`config.mk`:
```
export PLATFORM = asap7
export DESIGN_NAME = biquad8_coeff_loader_flat
export DESIGN_NICKNAME = d
export VERILOG_FILES = /design/src/rtl/biquad8_pkg.sv /design/src/rtl/biquad8_coeff_loader_if.sv /design/src/rtl/biquad8_coeff_table.sv /design/src/rtl/biquad8_coeff_loader.sv /design/src/flat_wrapper.sv
export SDC_FILE = /design/constraint.sdc
export NUM_CORES = 1
export LEC_CHECK = 0
export ABC_CLOCK_PERIOD_IN_PS = 330
export BUFFER_PORTS_ARGS = -buffer_cell BUFx2_ASAP7_75t_R
export CAP_MARGIN = 15
export CORE_MARGIN = 0.75
export CORE_UTILIZATION = 55
export CORNER = BC
export CTS_CLUSTER_SIZE = 12
export DETAILED_ROUTE_END_ITERATION = 6
export PLACE_DENSITY = 0.74
export REMOVE_ABC_BUFFERS = 1
export SETUP_SLACK_MARGIN = 15.0
export SYNTH_ARGS = -nofsm -noshare
export SYNTH_HDL_FRONTEND = slang
export SYNTH_HIERARCHICAL = 1
export SYNTH_MINIMUM_KEEP_SIZE = 0
export SYNTH_SLANG_ARGS = --single-unit
```
`constraint.sdc`:
```
# times in ps, capacitances in fF
create_clock -name wb_clk_i -period 330 [get_ports wb_clk_i]
set_clock_uncertainty 15 [all_clocks]
set_input_delay 99 -clock wb_clk_i [delete_from_list [all_inputs] [get_ports wb_clk_i]]
set_output_delay 99 -clock wb_clk_i [all_outputs]
set_load 1 [all_outputs]
```
`src/rtl/biquad8_pkg.sv`:
```
// Shared types and constants for the biquad8 coefficient loader: FSM states,
// biquad control-space addresses and the packed table-entry layout.
package biquad8_pkg;

  typedef enum logic [2:0] {
    ST_IDLE,
    ST_FETCH,
    ST_XFER,
    ST_NEXT,
    ST_UPD,
    ST_DONE
  } state_t;

  localparam logic [6:0]  ADDR_UPDATE       = 7'h00;
  localparam logic [6:0]  ADDR_FIR          = 7'h04;
  localparam logic [6:0]  ADDR_IIR          = 7'h08;
  localparam logic [6:0]  ADDR_POLEFIR_BASE = 7'h10;
  localparam logic [31:0] UPDATE_DAT        = 32'h1;

  // Entry layout {adr[6:0], coefficient[17:0]}; the biquad is word-addressed.
  localparam int         ENTRY_W  = 25;
  localparam logic [6:0] ADR_MASK = 7'h7C;

  function automatic logic [ENTRY_W-1:0] make_entry(input logic [6:0] adr,
                                                    input logic [17:0] dat);
    return {adr & ADR_MASK, dat};
  endfunction

endpackage

```
`src/rtl/biquad8_coeff_loader_if.sv`:
```
// Wishbone master port between the coefficient loader and the biquad8 control port.
interface biquad8_coeff_loader_if;
  // Classic single write: cyc=stb=we held with stable adr/dat/sel until the
  // target answers with one cycle of ack (done) or err (failed); err has priority.
  logic        wbm_cyc_o;
  logic        wbm_stb_o;
  logic        wbm_we_o;
  logic [6:0]  wbm_adr_o;
  logic [31:0] wbm_dat_o;
  logic [3:0]  wbm_sel_o;
  logic        wbm_ack_i;
  logic        wbm_err_i;

  modport master (
    output wbm_cyc_o, wbm_stb_o, wbm_we_o, wbm_adr_o, wbm_dat_o, wbm_sel_o,
    input  wbm_ack_i, wbm_err_i
  );

  modport slave (
    input  wbm_cyc_o, wbm_stb_o, wbm_we_o, wbm_adr_o, wbm_dat_o, wbm_sel_o,
    output wbm_ack_i, wbm_err_i
  );
endinterface

```
`src/rtl/biquad8_coeff_table.sv`:
```
// Coefficient table RAM: one write port, one registered read port, no reset.
module biquad8_coeff_table #(
  parameter int DEPTH = 32,
  parameter int W     = 25
) (
  input  logic                     clk,
  input  logic                     wr_en,
  input  logic [$clog2(DEPTH)-1:0] wr_idx,
  input  logic [W-1:0]             wr_data,
  input  logic                     rd_en,
  input  logic [$clog2(DEPTH)-1:0] rd_idx,
  output logic [W-1:0]             rd_data
);

  logic [W-1:0] mem [DEPTH];

  always_ff @(posedge clk) begin
    if (wr_en) mem[wr_idx] <= wr_data;
    if (rd_en) rd_data <= mem[rd_idx];
  end

endmodule

```
`src/rtl/biquad8_coeff_loader.sv`:
```
// Replays a host-loaded (address, coefficient) table as single Wishbone writes
// into the biquad8 control space, optionally followed by an update write.
module biquad8_coeff_loader
  import biquad8_pkg::*;
#(
  parameter int DEPTH     = 32,
  parameter int TIMEOUT   = 255,
  parameter int DO_UPDATE = 1
) (
  input  logic                     wb_clk_i,
  input  logic                     wb_rst_n_i,
  input  logic                     tbl_wr_i,
  input  logic [$clog2(DEPTH)-1:0] tbl_idx_i,
  input  logic [6:0]               tbl_adr_i,
  input  logic [17:0]              tbl_dat_i,
  input  logic [$clog2(DEPTH):0]   len_i,
  input  logic                     start_i,
  output logic                     busy_o,
  output logic                     done_o,
  output logic                     err_o,
  biquad8_coeff_loader_if.master   wbm,
  output state_t                   dbg_state
);

  localparam int              IW       = $clog2(DEPTH);
  localparam logic [IW-1:0]   IDX_ONE  = 1;
  localparam logic [IW:0]     REM_ONE  = 1;
  localparam logic [15:0]     TMO_LAST = 16'(TIMEOUT - 1);

  state_t             state;
  logic [IW-1:0]      idx;
  logic [IW:0]        rem;
  logic [15:0]        tcnt;
  logic               cyc_q;
  logic               upd_q;
  logic               busy_q;
  logic               done_q;
  logic               err_q;
  logic [ENTRY_W-1:0] rd_q;
  logic               tbl_we;
  logic               rd_en;

  // Host writes land only in IDLE, so a write issued with start is seen by FETCH.
  assign tbl_we = tbl_wr_i && (state == ST_IDLE);
  assign rd_en  = (state == ST_FETCH);

  biquad8_coeff_table #(
    .DEPTH (DEPTH),
    .W     (ENTRY_W)
  ) u_table (
    .clk     (wb_clk_i),
    .wr_en   (tbl_we),
    .wr_idx  (tbl_idx_i),
    .wr_data (make_entry(tbl_adr_i, tbl_dat_i)),
    .rd_en   (rd_en),
    .rd_idx  (idx),
    .rd_data (rd_q)
  );

  always_ff @(posedge wb_clk_i or negedge wb_rst_n_i) begin
    if (!wb_rst_n_i) begin
      state  <= ST_IDLE;
      idx    <= '0;
      rem    <= '0;
      tcnt   <= '0;
      cyc_q  <= 1'b0;
      upd_q  <= 1'b0;
      busy_q <= 1'b0;
      done_q <= 1'b0;
      err_q  <= 1'b0;
    end else begin
      done_q <= 1'b0;
      case (state)
        ST_IDLE: begin
          if (start_i) begin
            rem    <= len_i;
            idx    <= '0;
            err_q  <= 1'b0;
            busy_q <= 1'b1;
            if (len_i != '0) begin
              state <= ST_FETCH;
            end else if (DO_UPDATE != 0) begin
              state <= ST_UPD;
              cyc_q <= 1'b1;
              upd_q <= 1'b1;
              tcnt  <= '0;
            end else begin
              state <= ST_DONE;
            end
          end
        end
        ST_FETCH: begin
          state <= ST_XFER;
          cyc_q <= 1'b1;
          upd_q <= 1'b0;
          tcnt  <= '0;
        end
        ST_XFER, ST_UPD: begin
          // An ack on the last allowed cycle still completes the write.
          if (wbm.wbm_err_i || (!wbm.wbm_ack_i && tcnt == TMO_LAST)) begin
            cyc_q <= 1'b0;
            upd_q <= 1'b0;
            err_q <= 1'b1;
            state <= ST_DONE;
          end else if (wbm.wbm_ack_i) begin
            cyc_q <= 1'b0;
            upd_q <= 1'b0;
            state <= (state == ST_XFER) ? ST_NEXT : ST_DONE;
          end else if (tcnt != '1) begin
            tcnt <= tcnt + 16'd1;
          end
        end
        ST_NEXT: begin
          idx <= idx + IDX_ONE;
          rem <= rem - REM_ONE;
          if (rem != REM_ONE) begin
            state <= ST_FETCH;
          end else if (DO_UPDATE != 0) begin
            state <= ST_UPD;
            cyc_q <= 1'b1;
            upd_q <= 1'b1;
            tcnt  <= '0;
          end else begin
            state <= ST_DONE;
          end
        end
        ST_DONE: begin
          done_q <= 1'b1;
          busy_q <= 1'b0;
          state  <= ST_IDLE;
        end
        default: state <= ST_IDLE;
      endcase
    end
  end

  // The RAM read register is the data-phase register; cyc gating keeps the bus at 0 when idle.
  assign wbm.wbm_cyc_o = cyc_q;
  assign wbm.wbm_stb_o = cyc_q;
  assign wbm.wbm_we_o  = cyc_q;
  assign wbm.wbm_adr_o = !cyc_q ? 7'h00 : (upd_q ? ADDR_UPDATE : rd_q[24:18]);
  assign wbm.wbm_dat_o = !cyc_q ? 32'h0 : (upd_q ? UPDATE_DAT : {14'b0, rd_q[17:0]});
  assign wbm.wbm_sel_o = !cyc_q ? 4'h0 : (upd_q ? 4'h1 : 4'hF);

  assign busy_o    = busy_q;
  assign done_o    = done_q;
  assign err_o     = err_q;
  assign dbg_state = state;

endmodule

```
`src/flat_wrapper.sv`:
```
// flat-port wrapper written by rule: the top's interface ports become plain ports
module biquad8_coeff_loader_flat import biquad8_pkg::*;
#(
  parameter int DEPTH     = 32,
  parameter int TIMEOUT   = 255,
  parameter int DO_UPDATE = 1
)
  (wb_clk_i, wb_rst_n_i, tbl_wr_i, tbl_idx_i, tbl_adr_i, tbl_dat_i, len_i, start_i, busy_o, done_o, err_o, dbg_state, wbm_wbm_cyc_o, wbm_wbm_stb_o, wbm_wbm_we_o, wbm_wbm_adr_o, wbm_wbm_dat_o, wbm_wbm_sel_o, wbm_wbm_ack_i, wbm_wbm_err_i);
  biquad8_coeff_loader_if wbm_i ();
  input  logic wb_clk_i;
  input  logic wb_rst_n_i;
  input  logic tbl_wr_i;
  input  logic [$clog2(DEPTH)-1:0] tbl_idx_i;
  input  logic [6:0] tbl_adr_i;
  input  logic [17:0] tbl_dat_i;
  input  logic [$clog2(DEPTH):0] len_i;
  input  logic start_i;
  output logic busy_o;
  output logic done_o;
  output logic err_o;
  output state_t dbg_state;
  output wire logic [$bits(wbm_i.wbm_cyc_o)-1:0] wbm_wbm_cyc_o;
  output wire logic [$bits(wbm_i.wbm_stb_o)-1:0] wbm_wbm_stb_o;
  output wire logic [$bits(wbm_i.wbm_we_o)-1:0] wbm_wbm_we_o;
  output wire logic [$bits(wbm_i.wbm_adr_o)-1:0] wbm_wbm_adr_o;
  output wire logic [$bits(wbm_i.wbm_dat_o)-1:0] wbm_wbm_dat_o;
  output wire logic [$bits(wbm_i.wbm_sel_o)-1:0] wbm_wbm_sel_o;
  input wire logic [$bits(wbm_i.wbm_ack_i)-1:0] wbm_wbm_ack_i;
  input wire logic [$bits(wbm_i.wbm_err_i)-1:0] wbm_wbm_err_i;
  assign wbm_wbm_cyc_o = wbm_i.wbm_cyc_o;
  assign wbm_wbm_stb_o = wbm_i.wbm_stb_o;
  assign wbm_wbm_we_o = wbm_i.wbm_we_o;
  assign wbm_wbm_adr_o = wbm_i.wbm_adr_o;
  assign wbm_wbm_dat_o = wbm_i.wbm_dat_o;
  assign wbm_wbm_sel_o = wbm_i.wbm_sel_o;
  assign wbm_i.wbm_ack_i = wbm_wbm_ack_i;
  assign wbm_i.wbm_err_i = wbm_wbm_err_i;
  biquad8_coeff_loader #(.DEPTH(DEPTH), .TIMEOUT(TIMEOUT), .DO_UPDATE(DO_UPDATE)) u_core (.wb_clk_i(wb_clk_i), .wb_rst_n_i(wb_rst_n_i), .tbl_wr_i(tbl_wr_i), .tbl_idx_i(tbl_idx_i), .tbl_adr_i(tbl_adr_i), .tbl_dat_i(tbl_dat_i), .len_i(len_i), .start_i(start_i), .busy_o(busy_o), .done_o(done_o), .err_o(err_o), .wbm(wbm_i), .dbg_state(dbg_state));
endmodule
```
; ---- Yosys cells after proc, flatten, opt, wreduce, memory -nomap -nowiden
; Memories as Yosys holds them, arrays and structs flattened. A register that Yosys moved wholly into a read port is not among the register bits.
; Cells that the tools add are included.
[word_totals]
reg_bits = 60
latchBits = 0
mem_bits_rw = 736
romBits = 0
inputBits = 42
output_inout_bits = 52
wordCells = 86
n_memories = 1
[op_classes]
add_sub_neg = 3
multipliers = 0
n_div = 0
magnitude_cmp = 0
n_eq_ne = 16
n_shift = 0
n_mux = 39
bitwise = 0
n_reduce_logical = 17
[mem_list]
columns = memory, words, word_bits, rd, rd_ports_with_merged_regs, wr, line
row1 = u_core.u_table.mem, 32, 23, 1, 1, 1, biquad8_coeff_table.sv:15  ; logic [W-1:0] mem [DEPTH];
[op_table]
columns = op, n
row1 = 2-to-1 mux 16 bit, 6
row2 = one-hot mux 16 bit (4 select lines), 1
row3 = 2-to-1 mux 32 bit, 1
row4 = 2-to-1 mux 18 bit, 1
row5 = 2-to-1 mux 3 bit, 6
row6 = "adder 16 x 1 -> 16 bit, second input constant", 1
row7 = "equality test 16 x 8 -> 1 bit, second input constant", 1
row8 = "inequality test 16 bit, second input constant", 1
row9 = 2-to-1 mux 7 bit, 2
row10 = one-hot mux 3 bit (4 select lines), 1
row11 = one-hot mux 6 bit (2 select lines), 1
row12 = 2-to-1 mux 1 bit, 11
row13 = "inequality test 2 bit, second input constant", 5
row14 = one-hot mux 5 bit (2 select lines), 1
row15 = 2-to-1 mux 4 bit, 2
row16 = one-hot mux 1 bit (4 select lines), 2
row17 = AND reduction 7 bit, 1
row18 = "equality test 3 x 2 -> 1 bit, second input constant", 2
row19 = "equality test 3 bit, second input constant", 2
row20 = 2-to-1 mux 6 bit, 1
row21 = "inequality test 6 x 1 -> 1 bit, second input constant", 1
row22 = AND reduction 2 bit, 3
row23 = nonzero test 2 bit, 3
row24 = nonzero test 6 bit, 1
row25 = other kinds (15), 18

; ---- Depth between registers and ports, before layout
; Gate-level depths: netlist of the first run.
[logic_depth]
ltp_word = 5
depth_mapped = 10
depth_no_buf = 7

; ---- By module
; The synthesis of the first run kept the hierarchy.
[by_module_without_submodules]
columns = module, n_inst, cells_per_inst, area_each_um2, seq_area_each_um2
row1 = biquad8_coeff_table, 1, 4153, 533.920, 240.570
row2 = biquad8_coeff_loader, 1, 314, 37.864, 13.268

; ---- Least setup slack after synthesis of the first run
; Ideal clock, no wire load.
[synth_timing]
path_kind = input-to-reg
from = input port len_i[0]
to = register u_core.tcnt[4]
setup_ps = 5.6
arrival_time_ps = 279.4
t_required_ps = 309.4
setup_slack_ps = 30.0
stages = 7
n_path_buf = 1
path_cell_list = OR4x1 OR4x1 AO221x2 BUFx6f OR3x2 OA211x2 OR3x2
[synth_via]
elab_chain_cells = 3
[synth_lines]
columns = element, line
row1 = start: declaration, flat_wrapper.sv:16  ; input logic [$clog2(DEPTH):0] len_i;
row2 = nonzero test 6 bit, biquad8_coeff_loader.sv:80  ; if (len_i != '0) begin
row3 = inequality test 2 bit (no line), n/a
row4 = AND reduction 7 bit (no line), n/a
row5 = end signal: assignment, biquad8_coeff_loader.sv:110  ; tcnt <= tcnt + 16'd1;
row6 = end: declaration, biquad8_coeff_loader.sv:33  ; logic [15:0] tcnt;
; No other way between the ends.
; A chain may end at the register's enable or synchronous reset.

; ---- Worst setup path in the final report of the first run
[layout_timing]
from = register u_core.cyc_q, in the netlist u_core/wbm.wbm_cyc_o
to = output port wbm_wbm_dat_o[11]
[layout_via]
elab_chain_cells = 1
[layout_lines]
columns = element, line
row1 = start: declaration, biquad8_coeff_loader.sv:34  ; logic cyc_q;
row2 = start signal: assignment, biquad8_coeff_loader.sv:66  ; cyc_q <= 1'b0;
row3 = start signal: assignment, biquad8_coeff_loader.sv:84  ; cyc_q <= 1'b1;
row4 = start signal: assignment, biquad8_coeff_loader.sv:94  ; cyc_q <= 1'b1;
row5 = 2-to-1 mux 32 bit, biquad8_coeff_loader.sv:142  ; assign wbm.wbm_dat_o = !cyc_q ? 32'h0 : (upd_q ? UPDATE_DAT : {14'b0, rd_q[17:0]});
row6 = end: declaration, flat_wrapper.sv:26  ; output wire logic [$bits(wbm_i.wbm_dat_o)-1:0] wbm_wbm_dat_o;
; No other way between the ends.

==> impl_metrics.json, run 1 <==
{
  "status": "complete, no violations",
  "startpoint_type": "flop",
  "die_area_um2": 1140,
  "ant_nets": 0,
  "grt_use_total": 0.129,
  "cts_hold_buf": 0,
  "grt_max_degree": 71,
  "finalHoldViolCount": 0,
  "grt_pass1_vias": 33700,
  "ir_drop_mv": 11.0,
  "ys.flop_type": "DFFHQNx1",
  "synth_top_area_share": 0.421,
  "path_clk_slew_ps": 10,
  "hold_path_class": "input port to flop",
  "synth_area_um2": 572,
  "ys_seq_area_frac": 0.444,
  "dpl_cell_area_um2": 575,
  "p_leak_nw": 386,
  "yosys-top-cells-area": "DFFHQNx1 (42%), AO21x1 (13%), NOR2x1 (13%), NAND2x1 (9.4%), BUFx2 (4.6%)",
  "fillers": 5257,
  "cts_buffers": 81,
  "crit_path_end_kind": "output port",
  "synthArstFlopShare": 0.0407,
  "num_vias": 38100,
  "dr_wl_m4_um": 1420,
  "nets": 4480,
  "timing.final.max_slew_violations": 0,
  "port_buffers": 77,
  "yosys.cell_count.top_type": "AO21x1",
  "dpl_worst_slack_ps": 9.96,
  "hold_start": "len_i[4]",
  "drtIter0Drc": 954,
  "insertion_delay_ps": 79,
  "rrSetupSlack_ps": 20,
  "rsz0062_at_grt": "true",
  "overflow": 0,
  "die_w_um": 33.7,
  "root_buffer": "BUFx8",
  "avgSynthCellArea_um2": 0.128,
  "place_congestion": 0.560,
  "max-slew-margin-rel": 0.522,
  "die_h_um": 33.7,
  "cp_max_fo": 6,
  "num_antenna_cells": 0,
  "criticalPathCategory": "flop to output port",
  "tightestPinTransition_ps": 153,
  "cts_tree": "done",
  "ys_types": 39,
  "grt_pass1_wl_um": 18700,
  "synth_top_area_cell": "DFFHQNx1",
  "syn_inst": 4467,
  "min_period_ps": 318,
  "whs_path_depth": 2,
  "stdcell_area_um2": 604,
  "drc_errors": 0,
  "route.detailed.wl_per_inst_um": 2.66,
  "synthTopCellsByCount": "AO21x1 (853), DFFHQNx1 (825), NOR2x1 (818)",
  "wl_m2_um": 4910,
  "timing.setup.tns_ps": 0,
  "wl_m3_um": 6070,
  "clock_path_buffers": 3,
  "hold_end": "u_core/rem[4]$_DFFE_PN0P_",
  "htree_levels": 3,
  "firstDrtPassIters": 6,
  "core_area_um2": 1030,
  "powerDensity_nw_per_um2": 34200,
  "reg2reg_to": "u_core/u_table/rd_data[8]$_DFFE_PP_",
  "max_freq_ghz": 3.15,
  "io-pin-count": 94,
  "start_util": 0.553,
  "synth_seq_cells": 860,
  "setup_viol": 0,
  "max_cap_viol_count": 0,
  "wirelength_um": 12600,
  "setup_slack_ps": 12.1,
  "via_per_inst": 8.02,
  "fin_crit_sh": 0.963,
  "ys_warn_count": 34,
  "rows": 119,
  "area_growth_pct": 5.55,
  "r2r_start": "u_core/idx[0]$_DFFE_PN0P_",
  "clock_sinks": 860,
  "drive_gt1_frac": 0.166,
  "hpwl_um": 7650,
  "seq_area_um2": 254,
  "cp.arrival_ps": 204,
  "required_ps": 216,
  "r2r_cells": 6,
  "multiInputGateArea_um2": 271
}
==> state kept, by name (all words and copies together), names as in the netlist <==
register                cells
u_core/dbg_state            3
u_core/tcnt                16
u_core/busy_o               1
u_core/idx                  5
u_core/rem                  6
u_core/wbm.wbm_cyc_o        1
u_core/upd_q                1
u_core/u_table/mem        800
u_core/err_o                1
u_core/done_o               1
u_core/u_table/rd_data     25
==> layer usage <==
metal	share of wire	track usage	vias to the layer above
M1	-	-	14700
M2	0.39	0.318	20900
M3	0.48	0.264	2187
M4	0.11	0.0255	189
M5	0.016	0.0187	0
M6	0	0	0
M7	0	0	-
==> cell type report <==
class                   instances  share of cell area
inverters                     276              0.0203
repair buffers                253              0.0473
flip-flops and latches        860               0.421
multi-input cells            2907               0.450
tie cells                      59             0.00428
clock inverters                 4            0.000846
well taps                     298              0.0144
clock buffers                  90              0.0428
==> worst max path at each step <==
stage                                                start                                    to  slack (ps)
after CTS                 u_core/wbm.wbm_cyc_o$_DFFE_PN0P_                      wbm_wbm_adr_o[3]           6
after floorplan                  u_core/idx[0]$_DFFE_PN0P_  u_core/u_table/rd_data[24]$_DFFE_PP_       -3095
after global routing      u_core/wbm.wbm_cyc_o$_DFFE_PN0P_                      wbm_wbm_adr_o[1]           2
final                     u_core/wbm.wbm_cyc_o$_DFFE_PN0P_                     wbm_wbm_dat_o[11]          12
after global placement                            len_i[0]            u_core/tcnt[6]$_DFFE_PN0P_          11
after detailed placement                          len_i[0]           u_core/tcnt[10]$_DFFE_PN0P_          10
==> power breakdown <==
part	internal (mW)	switching [mW]
combinational	4.19	3.38
clock	2.20	1.53
sequential	7.72	1.61
total	14.1	6.52
==> cell usage in the layout, fill, tap and decap left out, drive strengths merged, types with 4 or more instances in the layout <==
| master | instances |
|---|---|
| AND5 | 31 |
| NAND2 | 612 |
| TIELO | 24 |
| OA211 | 205 |
| NOR2 | 819 |
| DFFHQN | 825 |
| AOI211 | 4 |
| AND4 | 16 |
| AO33 | 100 |
| TIEHI | 35 |
| AND2 | 39 |
| OAI21 | 5 |
| BUF | 343 |
| OA21 | 13 |
| OR4 | 112 |
| INV | 280 |
| OR3 | 26 |
| AO21 | 853 |
| DFFASRHQN | 35 |
| AND3 | 48 |
| OR2 | 8 |
==> through the flow <==
step | std cells | hold slack (ps) | power (mW) | util
2_1_floorplan | 4102 | 22.0 | 15.3 | -
3_3_place_gp | 4641 | 23.4 | 16.7 | 0.556
3_5_place_dp | 4641 | 23.8 | 16.8 | 0.556
4_1_cts | 4739 | 15.2 | 20.5 | 0.582
5_1_grt | 4747 | 17.1 | 21.2 | 0.584
6_report | 4747 | 23.7 | 20.6 | 0.584
==> worst max-delay path, stage by stage, from the launching register on <==
cell	delay, ps
DFFASRHQNx1	41
INVx2	13
BUFx6f	16
BUFx12f	15
AND3x1	22
BUFx3	14
==> timing repair <==
| item | in CTS | in global routing |
|---|---|---|
| gates cloned | 1 | 1 |
| pin swaps | 5 | 11 |
| endpoints found under the setup margin | 34 | 28 |
| resized for setup | 14 | 26 |
| setup buffers | 3 | 7 |
==> cell families (layout without fill, tap and decap cells) <==
family,count (synthesis),count (layout),share of synthesized area
flops,860,860,0.444
xor+xnor,1,1,0.000280
compound gates,1192,1192,0.206
other cells,2,59,0.000153
simple gates,1714,1714,0.268
buf+inv,698,623,0.0826
Note: power is estimated with default switching activity, not from simulation.
==> inputs of run 2 (changes only) <==
--- a/config.mk
+++ b/config.mk
@@ -5,17 +5,16 @@
 export SDC_FILE = /design/constraint.sdc
 export NUM_CORES = 1
 export LEC_CHECK = 0
-export ABC_CLOCK_PERIOD_IN_PS = 330
+export ABC_CLOCK_PERIOD_IN_PS = 390
 export BUFFER_PORTS_ARGS = -buffer_cell BUFx2_ASAP7_75t_R
 export CAP_MARGIN = 15
-export CORE_MARGIN = 0.75
+export CORE_MARGIN = 1
 export CORE_UTILIZATION = 55
 export CORNER = BC
 export CTS_CLUSTER_SIZE = 12
 export DETAILED_ROUTE_END_ITERATION = 6
 export PLACE_DENSITY = 0.74
 export REMOVE_ABC_BUFFERS = 1
-export SETUP_SLACK_MARGIN = 15.0
 export SYNTH_ARGS = -nofsm -noshare
 export SYNTH_HDL_FRONTEND = slang
 export SYNTH_HIERARCHICAL = 1
==> constraint.sdc (replaced) <==
# times in ps, capacitances in fF
create_clock -name wb_clk_i -period 390 [get_ports wb_clk_i]
set_clock_uncertainty 15 [all_clocks]
set_input_delay 117 -clock wb_clk_i [delete_from_list [all_inputs] [get_ports wb_clk_i]]
set_output_delay 117 -clock wb_clk_i [all_outputs]
set_load 1 [all_outputs]
==> impl_metrics.json, run 2 (same netlist as run 1, synthesis figures left out) <==
{
  "max-slew-margin-rel": 0.461,
  "cts_buffers": 81,
  "r2r_cells": 7,
  "fin_cells": 4689,
  "clock_path_buffers": 3,
  "rows": 119,
  "die_h_um": 34.2,
  "reg2reg_to": "u_core/u_table/rd_data[19]$_DFFE_PP_",
  "rrSetupSlack_ps": 60,
  "power_mw": 17.2,
  "criticalPathCategory": "flop to output port",
  "seq_area_um2": 254,
  "grt_pass1_wl_um": 18200,
  "grt_use_total": 0.121,
  "cp.arrival_ps": 221,
  "dpl_cell_area_um2": 568,
  "final_common_cell": "AO21x1",
  "finalHoldViolCount": 0,
  "hold_path_class": "flop to flop",
  "min_period_ps": 353,
  "hpwl_um": 7140,
  "start_util": 0.553,
  "status": "complete, no violations",
  "required_ps": 258,
  "dp_cells": 4595,
  "path_delay_family": "buffers and inverters",
  "root_buffer": "BUFx8",
  "p_leak_nw": 375,
  "max_freq_ghz": 2.83,
  "firstDrtPassIters": 5,
  "p_comb_frac": 0.359,
  "die_area_um2": 1170,
  "setup_viol": 0,
  "wirelength_um": 12200,
  "p_int_mw": 11.8,
  "p_seq_frac": 0.458,
  "nets": 4422,
  "wl_m2_um": 5050,
  "drive_gt1_frac": 0.154,
  "max_cap_viol_count": 0,
  "crit_start": "u_core/wbm.wbm_cyc_o$_DFFE_PN0P_",
  "r2r_start": "u_core/idx[2]$_DFFE_PN0P_",
  "cts_setup_buffers": 0,
  "htree_levels": 3,
  "overflow": 0,
  "dr_wl_m4_um": 1350,
  "timing.setup.tns_ps": 0,
  "timing.final.max_slew_violations": 0,
  "insertion_delay_ps": 79,
  "swShare": 0.316,
  "via_per_inst": 8.08,
  "core_area_um2": 1030,
  "route.detailed.wl_per_inst_um": 2.61,
  "cp_num_buf_inv": 3,
  "reg.largest.list": "u_core/u_table/mem x800, u_core/u_table/rd_data x25, u_core/tcnt x16",
  "grt_max_degree": 87,
  "largest_reg_flops": 800,
  "multiInputGateArea_um2": 271,
  "top_register": "u_core/u_table/mem",
  "path_clk_slew_ps": 10,
  "wl_m3_um": 5600,
  "fin_crit_sh": 0.905,
  "ir_drop_mv": 9.85,
  "drc_errors": 0,
  "powerDensity_nw_per_um2": 29000,
  "startpoint_type": "flop",
  "port_buffers": 77,
  "stdcell_area_um2": 594,
  "die_w_um": 34.2,
  "num_antenna_cells": 0,
  "final_cell_mix": "AO21x1 (853), DFFHQNx1 (825), NOR2x1 (810)",
  "fillers": 5217,
  "area_growth_pct": 3.94,
  "cts_hold_buf": 0,
  "finish.utilization": 0.575,
  "cp.depth": 4,
  "max_stage_delay_ps": 38,
  "io-pin-count": 94,
  "cp_max_fo": 31,
  "power.switching_mw": 5.44,
  "cts_tree": "done",
  "ctsResizeCount": 0,
  "ant_nets": 0,
  "num_vias": 37900,
  "crit_path_end_kind": "output port",
  "grt_pass1_vias": 32900,
  "path_cells": "INVx1 -> BUFx3 -> AND3x1 -> BUFx2",
  "rsz0062_at_grt": "false",
  "drtIter0Drc": 1015,
  "endpoint": "wbm_wbm_adr_o[0]",
  "crit_slowest_cell": "DFFASRHQNx1",
  "tightestPinTransition_ps": 173,
  "clock_sinks": 860,
  "place_congestion": 0.566,
  "clockPowerShare": 0.183
}
[run 2: how the worst min path moves through the flow]
stage / start / cells past startpoint / slack (ps) / to
3_3_place_gp: u_core/busy_o$_DFFE_PN0P_ / 1 / 23 / u_core/busy_o$_DFFE_PN0P_
2_1_floorplan: u_core/busy_o$_DFFE_PN0P_ / 1 / 22 / u_core/busy_o$_DFFE_PN0P_
3_5_place_dp: u_core/busy_o$_DFFE_PN0P_ / 1 / 25 / u_core/busy_o$_DFFE_PN0P_
5_1_grt: u_core/busy_o$_DFFE_PN0P_ / 1 / 27 / u_core/busy_o$_DFFE_PN0P_
4_1_cts: u_core/busy_o$_DFFE_PN0P_ / 1 / 26 / u_core/busy_o$_DFFE_PN0P_
6_report: u_core/busy_o$_DFFE_PN0P_ / 1 / 26 / u_core/busy_o$_DFFE_PN0P_
[run 2: metal layers]
metal  global-route usage  share of wire
M7                      0              0
M6                      0              0
M5                 0.0183          0.017
M4                 0.0234           0.11
M3                  0.236           0.46
M2                  0.314           0.41
[run 2: layout make-up]
cell class | count | area share
Inverter | 276 | 0.0205
Tap cell | 298 | 0.0146
Clock inverter | 4 | 0.000859
Timing Repair Buffer | 195 | 0.0328
Multi-Input combinational cell | 2907 | 0.456
Clock buffer | 90 | 0.0434
Tie cell | 59 | 0.00434
Sequential cell | 860 | 0.427
[run 2: worst register-to-register path, stage by stage (launching register included)]
cell and delay [ps]:
DFFASRHQNx1 46, INVx1 25, AND2x2 51, BUFx3 75, AO33x2 38, OR4x1 27
AND5x1 24, AO21x1 20
[run 2: power by group through the flow]
stage | logic [mW] | clock network (mW) | registers, mW
after floorplan | 5.14 | 0 | 7.91
after global placement | 6.06 | 0 | 7.97
after detailed placement | 6.11 | 0 | 7.97
after CTS | 6.14 | 3.16 | 7.89
after global routing | 6.45 | 3.26 | 7.98
final | 6.17 | 3.15 | 7.89
[run 2: per-stage QoR]
stage                     hold WS (ps)  worst slack (ps)
final                             26.0              37.2
after global routing              27.5              23.0
after CTS                         25.9              29.4
after detailed placement          25.2              38.0
after global placement            23.4              38.6
after floorplan                   22.0             -3035
==> inputs of run 3 (changes only) <==
--- a/config.mk
+++ b/config.mk
@@ -5,7 +5,7 @@
 export SDC_FILE = /design/constraint.sdc
 export NUM_CORES = 1
 export LEC_CHECK = 0
-export ABC_CLOCK_PERIOD_IN_PS = 390
+export ABC_CLOCK_PERIOD_IN_PS = 330
 export BUFFER_PORTS_ARGS = -buffer_cell BUFx2_ASAP7_75t_R
 export CAP_MARGIN = 15
 export CORE_MARGIN = 1
==> constraint.sdc (replaced) <==
# times in ps, capacitances in fF
create_clock -name wb_clk_i -period 330 [get_ports wb_clk_i]
set_clock_uncertainty 15 [all_clocks]
set_input_delay 99 -clock wb_clk_i [delete_from_list [all_inputs] [get_ports wb_clk_i]]
set_output_delay 99 -clock wb_clk_i [all_outputs]
set_load 1 [all_outputs]
==> impl_metrics.json, run 3 (same netlist as run 1, synthesis figures left out) <==
{
  "drc_errors": 0,
  "grt_pass1_wl_um": 18500,
  "criticalPathCategory": "flop to flop",
  "die_w_um": 34.2,
  "timing.setup.tns_ps": -185,
  "io-pin-count": 94,
  "start_util": 0.553,
  "num_vias": 37700,
  "clock_sinks": 860,
  "setup_viol": 5,
  "highest_layer": "M6",
  "max_freq_ghz": 2.69,
  "path_clk_slew_ps": 10,
  "grt_pass1_vias": 33400,
  "powerDensity_nw_per_um2": 34000,
  "grt_max_degree": 88,
  "fillers": 5260,
  "area_growth_pct": 4.82,
  "die_h_um": 34.2,
  "wl_m3_um": 5980,
  "power_mw": 20.4,
  "max_cap_viol_count": 0,
  "cts_buffers": 81,
  "rrSetupSlack_ps": -42,
  "required_ps": 384,
  "startpoint_type": "flop",
  "max-slew-margin-rel": 0.0872,
  "ctsResizeCount": 0,
  "violations": "negative setup slack",
  "cts_hold_buf": 0,
  "htree_levels": 3,
  "dp_cells": 4642,
  "p_leak_nw": 381,
  "min_period_ps": 372,
  "rsz0062_at_grt": "false",
  "drtIter0Drc": 1000,
  "whs_ps": 22.3,
  "clock_path_buffers": 3,
  "root_buffer": "BUFx8",
  "fin_crit_sh": 1.13,
  "hpwl_um": 7700,
  "dpl_cell_area_um2": 574,
  "route.detailed.wl_per_inst_um": 2.62,
  "final_common_cell": "AO21x1",
  "top_register": "u_core/u_table/mem",
  "final_cell_mix": "AO21x1 (853), DFFHQNx1 (825), NOR2x1 (810)",
  "cts_setup_buffers": 0,
  "overflow": 0,
  "port_buffers": 77,
  "dpl_worst_slack_ps": 9.65,
  "drive_gt1_frac": 0.162,
  "timing.final.max_slew_violations": 0,
  "insertion_delay_ps": 79,
  "nets": 4469,
  "stdcell_area_um2": 599,
  "cp.arrival_ps": 427,
  "finish.utilization": 0.580,
  "cp_max_fo": 87,
  "grt_use_total": 0.123,
  "ir_drop_mv": 10.2,
  "cts_tree": "done",
  "fin_cells": 4730,
  "reg.largest.list": "u_core/u_table/mem x800, u_core/u_table/rd_data x25, u_core/tcnt x16",
  "core_area_um2": 1030,
  "die_area_um2": 1170,
  "finalHoldViolCount": 0,
  "place_congestion": 0.567,
  "status": "finished with violations",
  "num_antenna_cells": 0,
  "firstDrtPassIters": 4,
  "ant_nets": 0,
  "wirelength_um": 12400,
  "setup_slack_ps": -42.3,
  "largest_reg_flops": 800,
  "via_per_inst": 7.96,
  "hold_path_class": "input port to flop",
  "tightestPinTransition_ps": 292,
  "dr_wl_m4_um": 1360,
  "wl_m2_um": 4880,
  "crit_path_end_kind": "flop",
  "rows": 119
}
[run 3: cell count changes in the layout (fill, tap and decap cells not counted), sizes merged]
cell and delta:
BUF +44, INV -3
[run 3: report_power, final]
group	total [mW]	switching, mW	leakage, nW	internal, mW
registers	9.33	1.61	116	7.72
clock network	3.61	1.48	25.2	2.13
logic	7.43	3.33	240	4.10
[run 3: area by class of cell]
type / instances / area (um2) / share of cell area
Multi-Input combinational cell: 2907 / 271 / 0.453
Sequential cell: 860 / 254 / 0.424
Timing Repair Buffer: 242 / 25.6 / 0.0426
Clock buffer: 87 / 25.1 / 0.0419
Inverter: 276 / 12.2 / 0.0204
Tap cell: 298 / 8.69 / 0.0145
Tie cell: 59 / 2.58 / 0.00431
Clock inverter: 1 / 0.0729 / 0.000122
[run 3: path summary, 6_finish.rpt]
path / start / endpoint / cells past startpoint
min reg2reg: u_core/busy_o$_DFFE_PN0P_ / u_core/busy_o$_DFFE_PN0P_ / 1
max reg2reg: u_core/idx[0]$_DFFE_PN0P_ / u_core/u_table/rd_data[6]$_DFFE_PP_ / 6
max: u_core/idx[0]$_DFFE_PN0P_ / u_core/u_table/rd_data[6]$_DFFE_PP_ / 6
min: len_i[4] / u_core/rem[4]$_DFFE_PN0P_ / 2
max in group asynchronous: wb_rst_n_i / u_core/tcnt[7]$_DFFE_PN0P_ / 1
min in group asynchronous: wb_rst_n_i / u_core/busy_o$_DFFE_PN0P_ / 1
[run 3: worst max-delay path: stages (launching register included)]
cell and delay (ps):
DFFASRHQNx1 56, INVx4 28, BUFx24 34, OA211x2 66, OR4x1 27, AND5x1 20
AO21x1 16
[run 3: layer usage]
layer  vias to the layer above  track usage
M2                       20700        0.305
M1                       14700            -
M4                         201       0.0257
M6                           0            0
M3                        2089        0.252
M5                           4       0.0178
M7                           -            0
